===== config.mk =====
export PLATFORM = ihp-sg13g2
export DESIGN_NAME = mem_port_arbiter
export DESIGN_NICKNAME = d
export VERILOG_FILES = /design/src/rtl/mem_port_arbiter.sv
export SDC_FILE = /design/constraint.sdc
export NUM_CORES = 1
export LEC_CHECK = 0
export BUFFER_PORTS_ARGS = -buffer_cell sg13g2_buf_4
export CAP_MARGIN = 20
export CORE_MARGIN = 20
export CORE_UTILIZATION = 35
export DETAILED_ROUTE_END_ITERATION = 8
export SETUP_SLACK_MARGIN = 0.05
export SLEW_MARGIN = 20
export SYNTH_ARGS = -nofsm -noshare
export SYNTH_HDL_FRONTEND = slang
export SYNTH_SLANG_ARGS = --single-unit
export TNS_END_PERCENT = 30

===== constraint.sdc =====
create_clock -name Clk -period 1.3 [get_ports Clk]
set_clock_uncertainty 0.1 [all_clocks]
set_input_delay 0.195 -clock Clk [delete_from_list [all_inputs] [get_ports Clk]]
set_output_delay 0.195 -clock Clk [all_outputs]
set_load 0.03 [all_outputs]

===== src/rtl/mem_port_arbiter.sv =====
// mem_port_arbiter: shares one single-port unified memory between the IF stage
// (fetch, read-only) and the MEM stage (load/store). Each transaction walks
// IDLE -> ISSUE -> WAIT -> RESP. MEM-stage requests win arbitration, but a
// streak counter forces a fetch grant after MAX_DSTREAK back-to-back data
// grants while a fetch is pending, so the front end cannot starve.
//
// Handshake: a requester raises req with stable attributes and holds it until
// it sees a one-cycle ack. Attributes are captured at grant, so later changes
// are ignored. In the cycle after ack the arbiter is back in IDLE and samples
// whatever requests are present then.
module mem_port_arbiter #(
    parameter int ADDR_W      = 32,
    parameter int DATA_W      = 32,
    parameter int LATENCY     = 2,
    parameter int MAX_DSTREAK = 4
) (
    input  logic              Clk,
    input  logic              Rst,
    // fetch port
    input  logic              if_req,
    input  logic [ADDR_W-1:0] if_addr,
    output logic [DATA_W-1:0] if_rdata,
    output logic              if_ack,
    output logic              if_stall,
    // data port
    input  logic              dm_req,
    input  logic              dm_we,
    input  logic [ADDR_W-1:0] dm_addr,
    input  logic [DATA_W-1:0] dm_wdata,
    output logic [DATA_W-1:0] dm_rdata,
    output logic              dm_ack,
    output logic              dm_stall,
    // backing memory
    output logic              mem_en,
    output logic              mem_we,
    output logic [ADDR_W-1:0] mem_addr,
    output logic [DATA_W-1:0] mem_wdata,
    input  logic [DATA_W-1:0] mem_rdata,
    // status
    output logic              busy,
    output logic              owner,
    output logic [1:0]        dbg_state
);

    typedef enum logic [1:0] {
        S_IDLE  = 2'd0,
        S_ISSUE = 2'd1,
        S_WAIT  = 2'd2,
        S_RESP  = 2'd3
    } state_t;

    localparam int CNT_W = (LATENCY > 1) ? $clog2(LATENCY) : 1;
    localparam int STR_W = $clog2(MAX_DSTREAK + 1);
    localparam logic [CNT_W-1:0] CNT_LOAD   = CNT_W'(LATENCY - 1);
    localparam logic [STR_W-1:0] STREAK_MAX = STR_W'(MAX_DSTREAK);

    state_t            state_q, state_d;
    logic              owner_q, owner_d;   // 0 = IF, 1 = DM
    logic              we_q, we_d;
    logic [ADDR_W-1:0] addr_q, addr_d;
    logic [DATA_W-1:0] wdata_q, wdata_d;
    logic [CNT_W-1:0]  cnt_q, cnt_d;
    logic [STR_W-1:0]  streak_q, streak_d;
    logic [DATA_W-1:0] if_rdata_q, if_rdata_d;
    logic [DATA_W-1:0] dm_rdata_q, dm_rdata_d;

    logic grant_dm;
    logic grant_if;

    // Data wins unless a fetch is waiting and the data streak is exhausted.
    assign grant_dm = dm_req && (!if_req || (streak_q < STREAK_MAX));
    assign grant_if = if_req && !grant_dm;

    // State and latch registers; reset abandons any transaction in flight.
    always_ff @(posedge Clk) begin
        if (Rst) begin
            state_q    <= S_IDLE;
            owner_q    <= 1'b0;
            we_q       <= 1'b0;
            addr_q     <= '0;
            wdata_q    <= '0;
            cnt_q      <= '0;
            streak_q   <= '0;
            if_rdata_q <= '0;
            dm_rdata_q <= '0;
        end else begin
            state_q    <= state_d;
            owner_q    <= owner_d;
            we_q       <= we_d;
            addr_q     <= addr_d;
            wdata_q    <= wdata_d;
            cnt_q      <= cnt_d;
            streak_q   <= streak_d;
            if_rdata_q <= if_rdata_d;
            dm_rdata_q <= dm_rdata_d;
        end
    end

    // Next-state logic: arbitration in IDLE, latency count in WAIT.
    always_comb begin
        state_d    = state_q;
        owner_d    = owner_q;
        we_d       = we_q;
        addr_d     = addr_q;
        wdata_d    = wdata_q;
        cnt_d      = cnt_q;
        streak_d   = streak_q;
        if_rdata_d = if_rdata_q;
        dm_rdata_d = dm_rdata_q;

        case (state_q)
            S_IDLE: begin
                if (grant_dm) begin
                    owner_d = 1'b1;
                    we_d    = dm_we;
                    addr_d  = dm_addr;
                    wdata_d = dm_wdata;
                    state_d = S_ISSUE;
                    // Only data grants that bypass a waiting fetch extend the streak.
                    if (if_req) begin
                        if (streak_q < STREAK_MAX) begin
                            streak_d = streak_q + 1'b1;
                        end
                    end else begin
                        streak_d = '0;
                    end
                end else if (grant_if) begin
                    owner_d  = 1'b0;
                    we_d     = 1'b0;
                    addr_d   = if_addr;
                    state_d  = S_ISSUE;
                    streak_d = '0;
                end
            end
            S_ISSUE: begin
                cnt_d   = CNT_LOAD;
                state_d = S_WAIT;
            end
            S_WAIT: begin
                if (cnt_q == '0) begin
                    if (!we_q) begin
                        if (owner_q) begin
                            dm_rdata_d = mem_rdata;
                        end else begin
                            if_rdata_d = mem_rdata;
                        end
                    end
                    state_d = S_RESP;
                end else begin
                    cnt_d = cnt_q - 1'b1;
                end
            end
            S_RESP: begin
                state_d = S_IDLE;
            end
            default: begin
                state_d = S_IDLE;
            end
        endcase
    end

    // Output decode: strobes come straight from the state, data from latches.
    always_comb begin
        mem_en    = (state_q == S_ISSUE);
        mem_we    = (state_q == S_ISSUE) && we_q;
        mem_addr  = addr_q;
        mem_wdata = wdata_q;
        if_ack    = (state_q == S_RESP) && !owner_q;
        dm_ack    = (state_q == S_RESP) && owner_q;
        if_stall  = if_req && !if_ack;
        dm_stall  = dm_req && !dm_ack;
        if_rdata  = if_rdata_q;
        dm_rdata  = dm_rdata_q;
        busy      = (state_q != S_IDLE);
        owner     = owner_q;
        dbg_state = state_q;
    end

endmodule

* Word-level counts from Yosys, hierarchy flattened
Index checks and enable logic that the tools add are counted.
** Storage, ports and cells
- Flip-flop bits (word level) :: 136
- Input port bits :: 133
** Operators by class
- Bitwise logic cells :: 3
- Equality and inequality tests :: 6
- Reductions and logical operators :: 23
- Order comparisons :: 1
- Multiplexer cells :: 15
- $add $sub $neg :: 2
** Operators with widths (count)
- 32-bit two-way mux :: 2
- 3-bit two-way mux :: 4
- 2-bit case mux with 4 select lines :: 1
- 4-bit AND reduction :: 2
- 1-bit logical AND :: 7
- 2-bit two-way mux :: 3
- 2-bit AND reduction :: 3
- 2-bit nonzero test :: 3
- 1-bit logical NOT :: 5
- 2-bit equality test (second input constant) :: 2
- 1-bit two-way mux :: 4
- 3-bit by 1-bit adder with 3-bit output (second input constant) :: 1
- 3-bit less-than comparator (second input constant) :: 1
- 3-bit by 2-bit != test with 1-bit output (second input constant) :: 1
- 3-bit != test (second input constant) :: 1
- 1-bit inverter :: 3
- 3-bit AND reduction :: 1
- 2-bit by 1-bit equality test with 1-bit output (second input constant) :: 1
- 2-bit logical NOT :: 1
- 2-bit != test (second input constant) :: 1
- 1-bit case mux with 2 select lines :: 1
- 1-bit logical OR :: 1
- 1-bit subtractor (second input constant) :: 1

* Logic depth before layout (Yosys ltp)
Gate-level depths: netlist (run 1).
- Depth after elaboration :: 8
- Mapped depth :: 7
- Mapped depth without buffers :: 5

* Least setup slack after synthesis (run 1)
OpenSTA, ideal clock, no wires.
- Path type :: register to register
- Start point :: register state_q[1], in the netlist dbg_state[1]
- End point :: register if_rdata_q[10], in the netlist if_rdata[10]
- Library setup time :: 0.128 ns
- Path slack :: 0.064 ns
- Required time :: 1.072 ns
- Cell stages (with the launch flop) :: 7
- Arrival time :: 1.007 ns
- Cells stage by stage :: dfrbpq_1 > buf_16 > nand2b_2 > nor4_2 > buf_8 > nand2_2 > a21oi_2
** Between the ends
- Cells in the longest elaborated chain, start to end :: 2
** Ends and longest elaborated chain
- start: declaration :: line 57 : state_t state_q, state_d;
- start signal: assignment :: line 87 : state_q <= state_d;
- 2-bit equality test :: line 111 : case (state_q)
- 4-bit AND reduction (no source line)
- end signal: assignment :: line 94 : if_rdata_q <= if_rdata_d;
- end: declaration :: line 64 : logic [DATA_W-1:0] if_rdata_q, if_rdata_d;
No other way between the ends.
A chain may end at the register's enable or synchronous reset.

* Worst setup path in the final report (run 1)
- Start point :: register state_q[0], in the netlist dbg_state[0]
- End point :: output mem_we
** Between the ends
- Cells in the longest elaborated chain, start to end :: 2
** Ends and longest elaborated chain
- 2-bit by 1-bit equality test with 1-bit output :: line 165 : mem_we = (state_q == S_ISSUE) && we_q;
- 1-bit logical AND :: line 165
- end: declaration :: line 35 : output logic mem_we,
No other way between the ends.

==> impl_metrics.csv, run 1 <==
group,metric,value,unit
final_layout,seq_area,0.00667,mm2
yosys,synth_most_common_cell,"nand2_1",
yosys,netlist.area_leader.share,57.8,%
yosys,seq_area_frac_synth,57.8,%
drt,drt_iter0_drc,308,
sta,rsz0062_at_grt,"true",
place,port_buffers,270,
drt,via_per_inst,5.02,
run,cap_violations,0,
setup_path,cp.arrival,0.96,ns
yosys,synth_top_area_cell,"dfrbpq_1",
sta,fin_crit,1.25,ns
floorplanning,dieHeight,222,um
yosys,synth_top_cells_by_count,"203 x nand2_1, 136 x dfrbpq_1, 105 x a21oi_1",
yosys,syn_inst,660,
drt,vias,6483,
yosys,yosysUniqueCellTypes,28,
sta,fmax,799,MHz
global_routing,grt_pass1_wl,49900,um
setup_path,critPathLaunchType,"register",
global_routing,grt_usage,9.03,%
yosys,synth_area_per_cell,17.5,um2
floorplanning,start_util,35.9,%
setup_path,timing.critical_path.buf_inv,2,
power,peakVddDrop,11.3,mV
setup_path,worstSetupPathType,"reg -> out",
final_layout,nets,1418,
setup_path,reg2reg_slack,0.10,ns
setup_path,cp_max_fo,4,
final_layout,multi_input_area,0.00401,mm2
sta,setup_viol,0,
yosys,synthTopCellsByArea,"dfrbpq_1 58%, nand2_1 13%, a21oi_1 8.3%",
sta,relSlewSlack,91.2,%
drt,dr.pass1.iters,4,
sta,finalCritPeriodShare,96.3,%
clocking,clk_latency,0.36,ns
yosys,ys_ff_latch,136,
global_routing,antenna_found_initial,0,
global_routing,grt_pass1_vias,7019,
clocking,clockBufferDepth,3,
drt,postRouteAntennaNets,0,
place,hpwl,24700,um
yosys,synth_flop_cell,"dfrbpq_1",
hold_path,hp-class,"in -> reg",
drt,route.detailed.drc,0,
final_layout,postLayoutCoreUtil,63.7,%
setup_path,crit_family,"simple AND/OR/NAND/NOR gates",
final_layout,antenna_cells,0,
sta,drv_slew,0,
floorplanning,dieArea,0.0491,mm2
setup_path,crit_path_end_kind,"output port",
run_status,violations,"fanout limit",
setup_path,slowest_stage,"dfrbpq_2",
drt,wire_per_inst,25.8,um
place,gp_congestion,0.605,
floorplanning,core-area,0.0321,mm2
clocking,path_clk_slew,0.03,ns
sta,drv_fanout,1,
global_routing,grt_max_degree,17,
floorplanning,dieWidth,222,um
sta,final.setup.tns,0,ns
clocking,cts_tree,"done",
clocking,cts-root-buf,"buf_8",
setup_path,critPathRequiredTime,1.00,ns
yosys,synth_area,0.0115,mm2
drt,wl,33400,um
clocking,cts_buffers,49,
floorplanning,io_pins,271,
final_layout,fillers,1517,
power,powerDensity,710,mW/mm2
final_layout,drive_gt1_share,34.2,%
sta,tightestPinTransition,0.221,ns
final_layout,area_growth,77.6,%
yosys,yosys_warnings,1,
clocking,cts_htree_levels,5,
global_routing,gr-total-overflow,0,
run_status,outcome,"finished, violations left",
floorplanning,rows,47,
setup_path,crit_top_cell,"buf_8",
clocking,cts.sinks,136,
floorplanning,tap_cells,0,
sta,hold_viol_final,0,
setup_path,path_cells,"buf_8, nor2b_2, and2_2, buf_8",
setup_path,slowest_delay,0.20,ns
power,power_leakage,945,nW
[timing repair]
item	CTS	global route
gates resized for setup	12	39
hold endpoints to repair	130	0
pin swaps	2	6
cloned	0	0
setup buffers	8	7
setup endpoints to repair	7	110
hold buffers	131	0
[layer usage]
layer   part of all wire [%]  GRT usage (%)  wire length (um)
Metal5                     0              0                 0
Metal4                   2.9          0.326               962
Metal3                    44           14.3             14600
Metal2                    53           22.4             17800
[kinds of logic after synthesis]
kind of cell,share of synthesized area (%)
DFF,57.8
and+or+nand+nor,18.3
xor gates and xnor gates,0.126
other,0.0629
buffers and inverters,7.63
AOI/OAI and AO/OA,16.1
[registers in the layout, indices dropped and copies added (netlist names)]
signal	count
mem_addr	32
streak_q	3
if_rdata	32
we_q	1
cnt_q	1
dbg_state	2
dm_rdata	32
mem_wdata	32
owner	1
[worst register-to-register path, stage delays in order (launching register included)]
cell and delay, ns:
dfrbpq_2 0.20, buf_4 0.10, nor2_2 0.04, buf_1 0.07, nand3_1 0.04, buf_4 0.11, buf_4 0.11, buf_4 0.12
nand2_1 0.08, a21oi_1 0.09
[through the flow]
step	power, W	cell area (um2)	setup slack, ns	instances	hold WS, ns
final	0.0145	20500	0.0480	1291	0.0299
after global routing	0.0151	20500	-0.0120	1291	0.0129
after CTS	0.0145	20300	0.0388	1284	0.00604
after detailed placement	0.00894	16500	0.0491	1088	0.192
after global placement	0.00892	16500	0.0929	1088	0.187
after floorplan	0.00786	12500	0.0643	795	0.190
[cells in the final DEF, fill, tap and decap left out]
cell type | netlist | routed
buf_1 | 19 | 50
a21oi_2 | 30 | 30
buf_8 | 8 | 47
nor3_1 | 1 | 1
inv_2 | 0 | 1
nand2b_1 | 1 | 1
nand3_1 | 2 | 2
o21ai_1 | 1 | 1
a221oi_1 | 32 | 32
nand4_1 | 3 | 3
and2_2 | 0 | 1
nor4_2 | 1 | 1
nor2_1 | 7 | 5
or4_2 | 1 | 1
inv_1 | 34 | 41
dfrbpq_1 | 136 | 133
dlygate4sd3_1 | 0 | 131
xnor2_1 | 1 | 1
buf_16 | 1 | 16
and2_1 | 3 | 2
a21oi_1 | 105 | 105
nor2_2 | 1 | 3
nand2b_2 | 1 | 1
nand2_1 | 203 | 201
nor2b_1 | 6 | 4
nand2_2 | 30 | 32
buf_2 | 18 | 21
tiehi | 1 | 136
and4_2 | 0 | 1
buf_4 | 11 | 280
dfrbpq_2 | 0 | 3
nor2b_2 | 0 | 2
and3_2 | 0 | 2
[power breakdown]
group	internal, W	switching [W]	total [W]
sequential	0.00630	0.000183	0.00648
clock	0.00366	0.00152	0.00518
combinational	0.00139	0.00148	0.00288
[final cells by class]
type	count	share of cell area, %
clock buffers	49	7.34
multi-input cells	432	19.6
repair buffers	496	34.6
clock inverters	8	0.213
flip-flops and latches	136	32.6
tie cells	136	4.82
inverters	34	0.912
[final timing paths]
kind | startpoint | endpoint | depth (start not counted)
worst max register to register | dbg_state[0] | mem_wdata[20] | 9
worst min register to register | mem_wdata[11] | mem_wdata[11] | 2
worst max-delay path | dbg_state[0] | mem_we | 4
worst min-delay path | if_req | streak_q[2] | 4
Note: power is estimated with default switching activity, not from simulation.
==> run 2: changes to the inputs <==
--- a/config.mk
+++ b/config.mk
@@ -10,7 +10,9 @@
 export CORE_MARGIN = 20
 export CORE_UTILIZATION = 35
 export DETAILED_ROUTE_END_ITERATION = 8
+export PLACE_DENSITY_LB_ADDON = 0.2
 export SETUP_SLACK_MARGIN = 0.05
+export SKIP_LAST_GASP = 1
 export SLEW_MARGIN = 20
 export SYNTH_ARGS = -nofsm -noshare
 export SYNTH_HDL_FRONTEND = slang
==> run 2 against run 1 <==
The flow still finishes with violations (fanout limit). Critical path type unchanged. Register-to-register slack got worse by 0.03 ns. Sequential power barely moved. Setup slack got worse by 0.018 ns. First-iteration DRC count fell by 21%. Worst hold slack improved by 0.011 ns. Highest routed layer unchanged.
==> impl_metrics.csv, run 2 (synthesis gave the netlist of run 1 again) <==
group,metric,value,unit
global_routing,antenna_found_initial,0,
setup_path,worstSetupPathType,"reg -> out",
global_routing,gr-total-overflow,0,
place,gp_congestion,0.595,
power,peakVddDrop,10.2,mV
sta,finalCritPeriodShare,97.7,%
setup_path,cp.arrival,0.97,ns
hold_path,worst_hold_path.endpoint,"streak_q[0]",
power,powerDensity,710,mW/mm2
final_layout,fin_area,0.0205,mm2
drt,wire_per_inst,26.1,um
global_routing,grt_pass1_vias,7064,
place,postPlaceCellArea,0.0166,mm2
final_layout,drive_gt1_share,33.8,%
run_status,violations,"fanout limit",
floorplanning,dieHeight,222,um
setup_path,crit_path_end_kind,"output port",
setup_path,reg2reg_depth,7,
setup_path,r2r_end,"if_rdata[28]",
clocking,clk_latency,0.36,ns
floorplanning,dieArea,0.0491,mm2
floorplanning,dieWidth,222,um
clocking,clockBufferDepth,3,
sta,tightestPinTransition,0.264,ns
sta,setup_viol,0,
global_routing,grt_usage,9.18,%
final_layout,mostFrequentLayoutCells,"276 x buf_4, 200 x nand2_1, 136 x tiehi, 133 x dfrbpq_1, 130 x dlygate4sd3_1",
sta,fmax,788,MHz
final_layout,antenna_cells,0,
sta,drv_fanout,1,
sta,drv_slew,0,
sta,rsz0062_at_grt,"true",
drt,postRouteAntennaNets,0,
floorplanning,tap_cells,0,
setup_path,cp_max_fo,5,
drt,vias,6476,
final_layout,layout_commonest_cell,"buf_4",
sta,worst_slack,0.0303,ns
final_layout,area_growth,77.8,%
place,port_buffers,270,
clocking,cts_htree_levels,5,
clocking,cts-root-buf,"buf_8",
sta,hold_viol_final,0,
sta,hold_ws,0.0410,ns
floorplanning,io_pins,271,
setup_path,r2r-start,"dbg_state[1]",
power,power_leakage,941,nW
hold_path,hold_depth,5,
global_routing,grt_max_degree,17,
drt,wl,34000,um
clocking,path_clk_slew,0.02,ns
clocking,cts_buffers,49,
final_layout,postLayoutCoreUtil,63.8,%
run,cap_violations,0,
floorplanning,core-area,0.0321,mm2
hold_path,hp-class,"in -> reg",
clocking,cts_tree,"done",
place,pre_cts_ws,0.0261,ns
setup_path,reg2reg_slack,0.07,ns
setup_path,critPathLaunchType,"register",
floorplanning,start_util,35.9,%
sta,fin_crit,1.27,ns
drt,dr.pass1.iters,4,
hold_path,holdCritStartpoint,"if_req",
setup_path,critPathRequiredTime,1.00,ns
global_routing,grt_pass1_wl,50800,um
drt,route.detailed.drc,0,
sta,relSlewSlack,89.5,%
drt,via_per_inst,4.97,
drt,drt_iter0_drc,243,
place,hpwl,25100,um
floorplanning,rows,47,
clocking,cts.sinks,136,
run_status,outcome,"finished, violations left",
final_layout,nets,1429,
run 2: changes by cell type in the layout (fill, tap and decap cells not counted), sizes merged:
cell	previous run	this run
dlygate4sd3	131	130
buf	414	426
run 2: through the flow:
stage                     power [W]  cells  setup TNS [ns]
final                        0.0146   1302               0
after global routing         0.0151   1302          -0.121
after CTS                    0.0145   1292               0
after detailed placement    0.00897   1100               0
after global placement      0.00894   1099               0
after floorplan             0.00786    795               0
run 2: worst max path at each step:
stage	startpoint	to	slack (ns)	depth (start not counted)
after floorplan	dbg_state[1]	if_rdata[10]	0.06	6
after global placement	dm_req	mem_addr[29]	0.08	7
after detailed placement	if_req	mem_addr[3]	0.03	7
after CTS	dbg_state[0]	if_stall	0.02	5
after global routing	dbg_state[0]	if_stall	-0.04	5
final	dbg_state[0]	mem_we	0.03	4
run 2: power by group:
part	total (W)	internal, W	switching (W)
combinational	0.00285	0.00138	0.00147
clock	0.00523	0.00366	0.00156
sequential	0.00648	0.00629	0.000183
total	0.0146	0.0113	0.00322
run 2: layout make-up:
type | instances | area, um2
Multi-Input combinational cell | 432 | 4010
Tie cell | 136 | 987
Timing Repair Buffer | 507 | 7110
Clock buffer | 49 | 1500
Fill cell | 1538 | 11600
Clock inverter | 8 | 43.5
Sequential cell | 136 | 6670
Inverter | 34 | 185
run 2: layer usage:
metal / routed length (um) / global-route usage (%)
Metal3: 15000 / 14.3
Metal2: 18000 / 22.9
Metal5: 0 / 0
Metal4: 1040 / 0.479
run 2: what timing repair did:
item / 4_1_cts / 5_1_grt
hold endpoints to repair: 129 / 0
gates resized for setup: 13 / 23
hold buffers: 130 / 0
pin swaps: 1 / 7
setup buffers: 5 / 10
setup endpoints to repair: 13 / 109
run 2: critical path, stage by stage, from the launching register on:
cell      delay [ns]
dfrbpq_2        0.22
buf_8           0.09
nor2b_2         0.11
and2_1          0.12
buf_8           0.09
==> run 3: changes to the inputs <==
--- a/config.mk
+++ b/config.mk
@@ -7,12 +7,13 @@
 export LEC_CHECK = 0
 export BUFFER_PORTS_ARGS = -buffer_cell sg13g2_buf_4
 export CAP_MARGIN = 20
+export CELL_PAD_IN_SITES_DETAIL_PLACEMENT = 1
+export CELL_PAD_IN_SITES_GLOBAL_PLACEMENT = 2
 export CORE_MARGIN = 20
-export CORE_UTILIZATION = 35
+export CORE_UTILIZATION = 32
 export DETAILED_ROUTE_END_ITERATION = 8
 export PLACE_DENSITY_LB_ADDON = 0.2
 export SETUP_SLACK_MARGIN = 0.05
-export SKIP_LAST_GASP = 1
 export SLEW_MARGIN = 20
 export SYNTH_ARGS = -nofsm -noshare
 export SYNTH_HDL_FRONTEND = slang
==> run 3 against run 2 <==
The flow still finishes with violations (fanout limit). Count of clock-buffer cells in the layout unchanged. Cell area is 0.89% higher. Power rose by 1.2%. Critical endpoint is now busy.
==> impl_metrics.csv, run 3 (synthesis gave the netlist of run 1 again) <==
group,metric,value,unit
run_status,outcome,"finished, violations left",
run_status,violations,"fanout limit",
clocking,path_clk_slew,0.02,ns
final_layout,instances_no_fill,1299,
setup_path,cp.depth,4,
clocking,cts_buffers,49,
final_layout,seq_area,0.00667,mm2
setup_path,critPathRequiredTime,1.00,ns
power,total_power,0.0147,W
clocking,cts.sinks,136,
sta,rsz0062_at_grt,"true",
power,powerDensity,712,mW/mm2
final_layout,fillers,2224,
run,cap_violations,0,
final_layout,antenna_cells,0,
floorplanning,io_pins,271,
setup_path,reg2reg_slack,0.06,ns
setup_path,critPathLaunchType,"register",
drt,vias,6532,
clocking,cts-root-buf,"buf_8",
final_layout,area_growth,79.4,%
hold_path,hp-class,"in -> reg",
hold_path,hold_depth,5,
setup_path,reg2reg_depth,6,
floorplanning,dieArea,0.0528,mm2
floorplanning,tap_cells,0,
drt,via_per_inst,5.03,
clocking,cts_htree_levels,5,
sta,fin_crit,1.25,ns
global_routing,grt_max_degree,17,
final_layout,drive_gt1_share,35.6,%
place,dp_cells,1101,
drt,drt_iter0_drc,319,
floorplanning,core-area,0.0351,mm2
setup_path,cp.arrival,0.95,ns
place,port_buffers,270,
sta,tightestPinTransition,0.215,ns
global_routing,grt_usage,9.39,%
clocking,clockBufferDepth,3,
sta,drv_slew,0,
global_routing,antenna_found_initial,0,
global_routing,grt_pass1_wl,55900,um
setup_path,crit_path_end_kind,"output port",
drt,dr.pass1.iters,4,
final_layout,layout_commonest_cell,"buf_4",
place,gp_congestion,0.593,
floorplanning,rows,49,
setup_path,timing.critical_path.buf_inv,3,
drt,route.detailed.drc,0,
sta,fmax,800,MHz
final_layout,nets,1426,
drt,wl,37500,um
power,power_leakage,987,nW
sta,setup_viol,0,
final_layout,postLayoutCoreUtil,58.9,%
sta,relSlewSlack,91.4,%
setup_path,slowest_delay,0.19,ns
global_routing,grt_pass1_vias,7467,
sta,hold_ws,0.0204,ns
clocking,clk_latency,0.36,ns
floorplanning,start_util,32.8,%
floorplanning,dieHeight,230,um
sta,hold_viol_final,0,
setup_path,worstSetupPathType,"reg -> out",
global_routing,gr-total-overflow,0,
sta,finalCritPeriodShare,96.1,%
sta,drv_fanout,1,
final_layout,mostFrequentLayoutCells,"278 x buf_4, 198 x nand2_1, 136 x tiehi, 133 x dfrbpq_1, 130 x dlygate4sd3_1",
floorplanning,dieWidth,230,um
clocking,cts_tree,"done",
setup_path,path_cells,"buf_2, nor2_2, inv_2, buf_4",
place,hpwl,26500,um
drt,postRouteAntennaNets,0,
setup_path,crit_family,"buffers and inverters",
drt,wire_per_inst,28.8,um
power,peakVddDrop,11.3,mV
setup_path,cp_max_fo,6,
final_layout,multi_input_area,0.00407,mm2
setup_path,slowest_stage,"dfrbpq_2",
## run 3: layout make-up
cell class / instances / area share [%]
clock inverters: 8 / 0.211
repair buffers: 504 / 34.9
inverters: 34 / 0.904
tie cells: 136 / 4.77
clock buffers: 49 / 7.27
multi-input cells: 432 / 19.7
flip-flops and latches: 136 / 32.2
## run 3: power breakdown
group          switching [W]  internal (W)  total [W]
clock network        0.00159       0.00366    0.00525
logic                0.00156       0.00144    0.00300
registers           0.000182       0.00629    0.00648
total                0.00334        0.0114     0.0147
## run 3: routing by layer
layer / up-vias / GRT usage, % / wire, um
Metal1: 3439 / - / -
Metal2: 3004 / 23.2 / 20200
Metal3: 89 / 15.0 / 16500
Metal4: 0 / 0.242 / 775
Metal5: - / 0 / 0
## run 3: final timing paths
path | start | endpoint
max | dbg_state[1] | busy
min | dm_req | streak_q[0]
max reg2reg | dbg_state[1] | mem_addr[3]
min reg2reg | mem_wdata[13] | mem_wdata[13]
## run 3: what timing repair did
item | 4_1_cts | 5_1_grt
endpoints found under the hold margin | 129 | 0
setup endpoints to repair | 19 | 122
hold buffers | 130 | 0
gates cloned | 0 | 0
setup buffers | 8 | 3
gates resized for setup | 16 | 45
pin swaps | 3 | 8
## run 3: through the flow
step | area, um2 | setup WS, ns | TNS [ns]
5_1_grt | 20700 | -0.0302 | -0.0952
3_3_place_gp | 16700 | 0.0647 | 0
2_1_floorplan | 12500 | 0.0643 | 0
4_1_cts | 20500 | 0.00857 | 0
3_5_place_dp | 16700 | -0.133 | -0.991
6_report | 20700 | 0.0501 | 0
## run 3: worst min-delay path, cell delays in order
cell     delay, ns
buf_4         0.07
nand2_1       0.04
nor3_1        0.05
nand2_1       0.04
a21oi_1       0.05
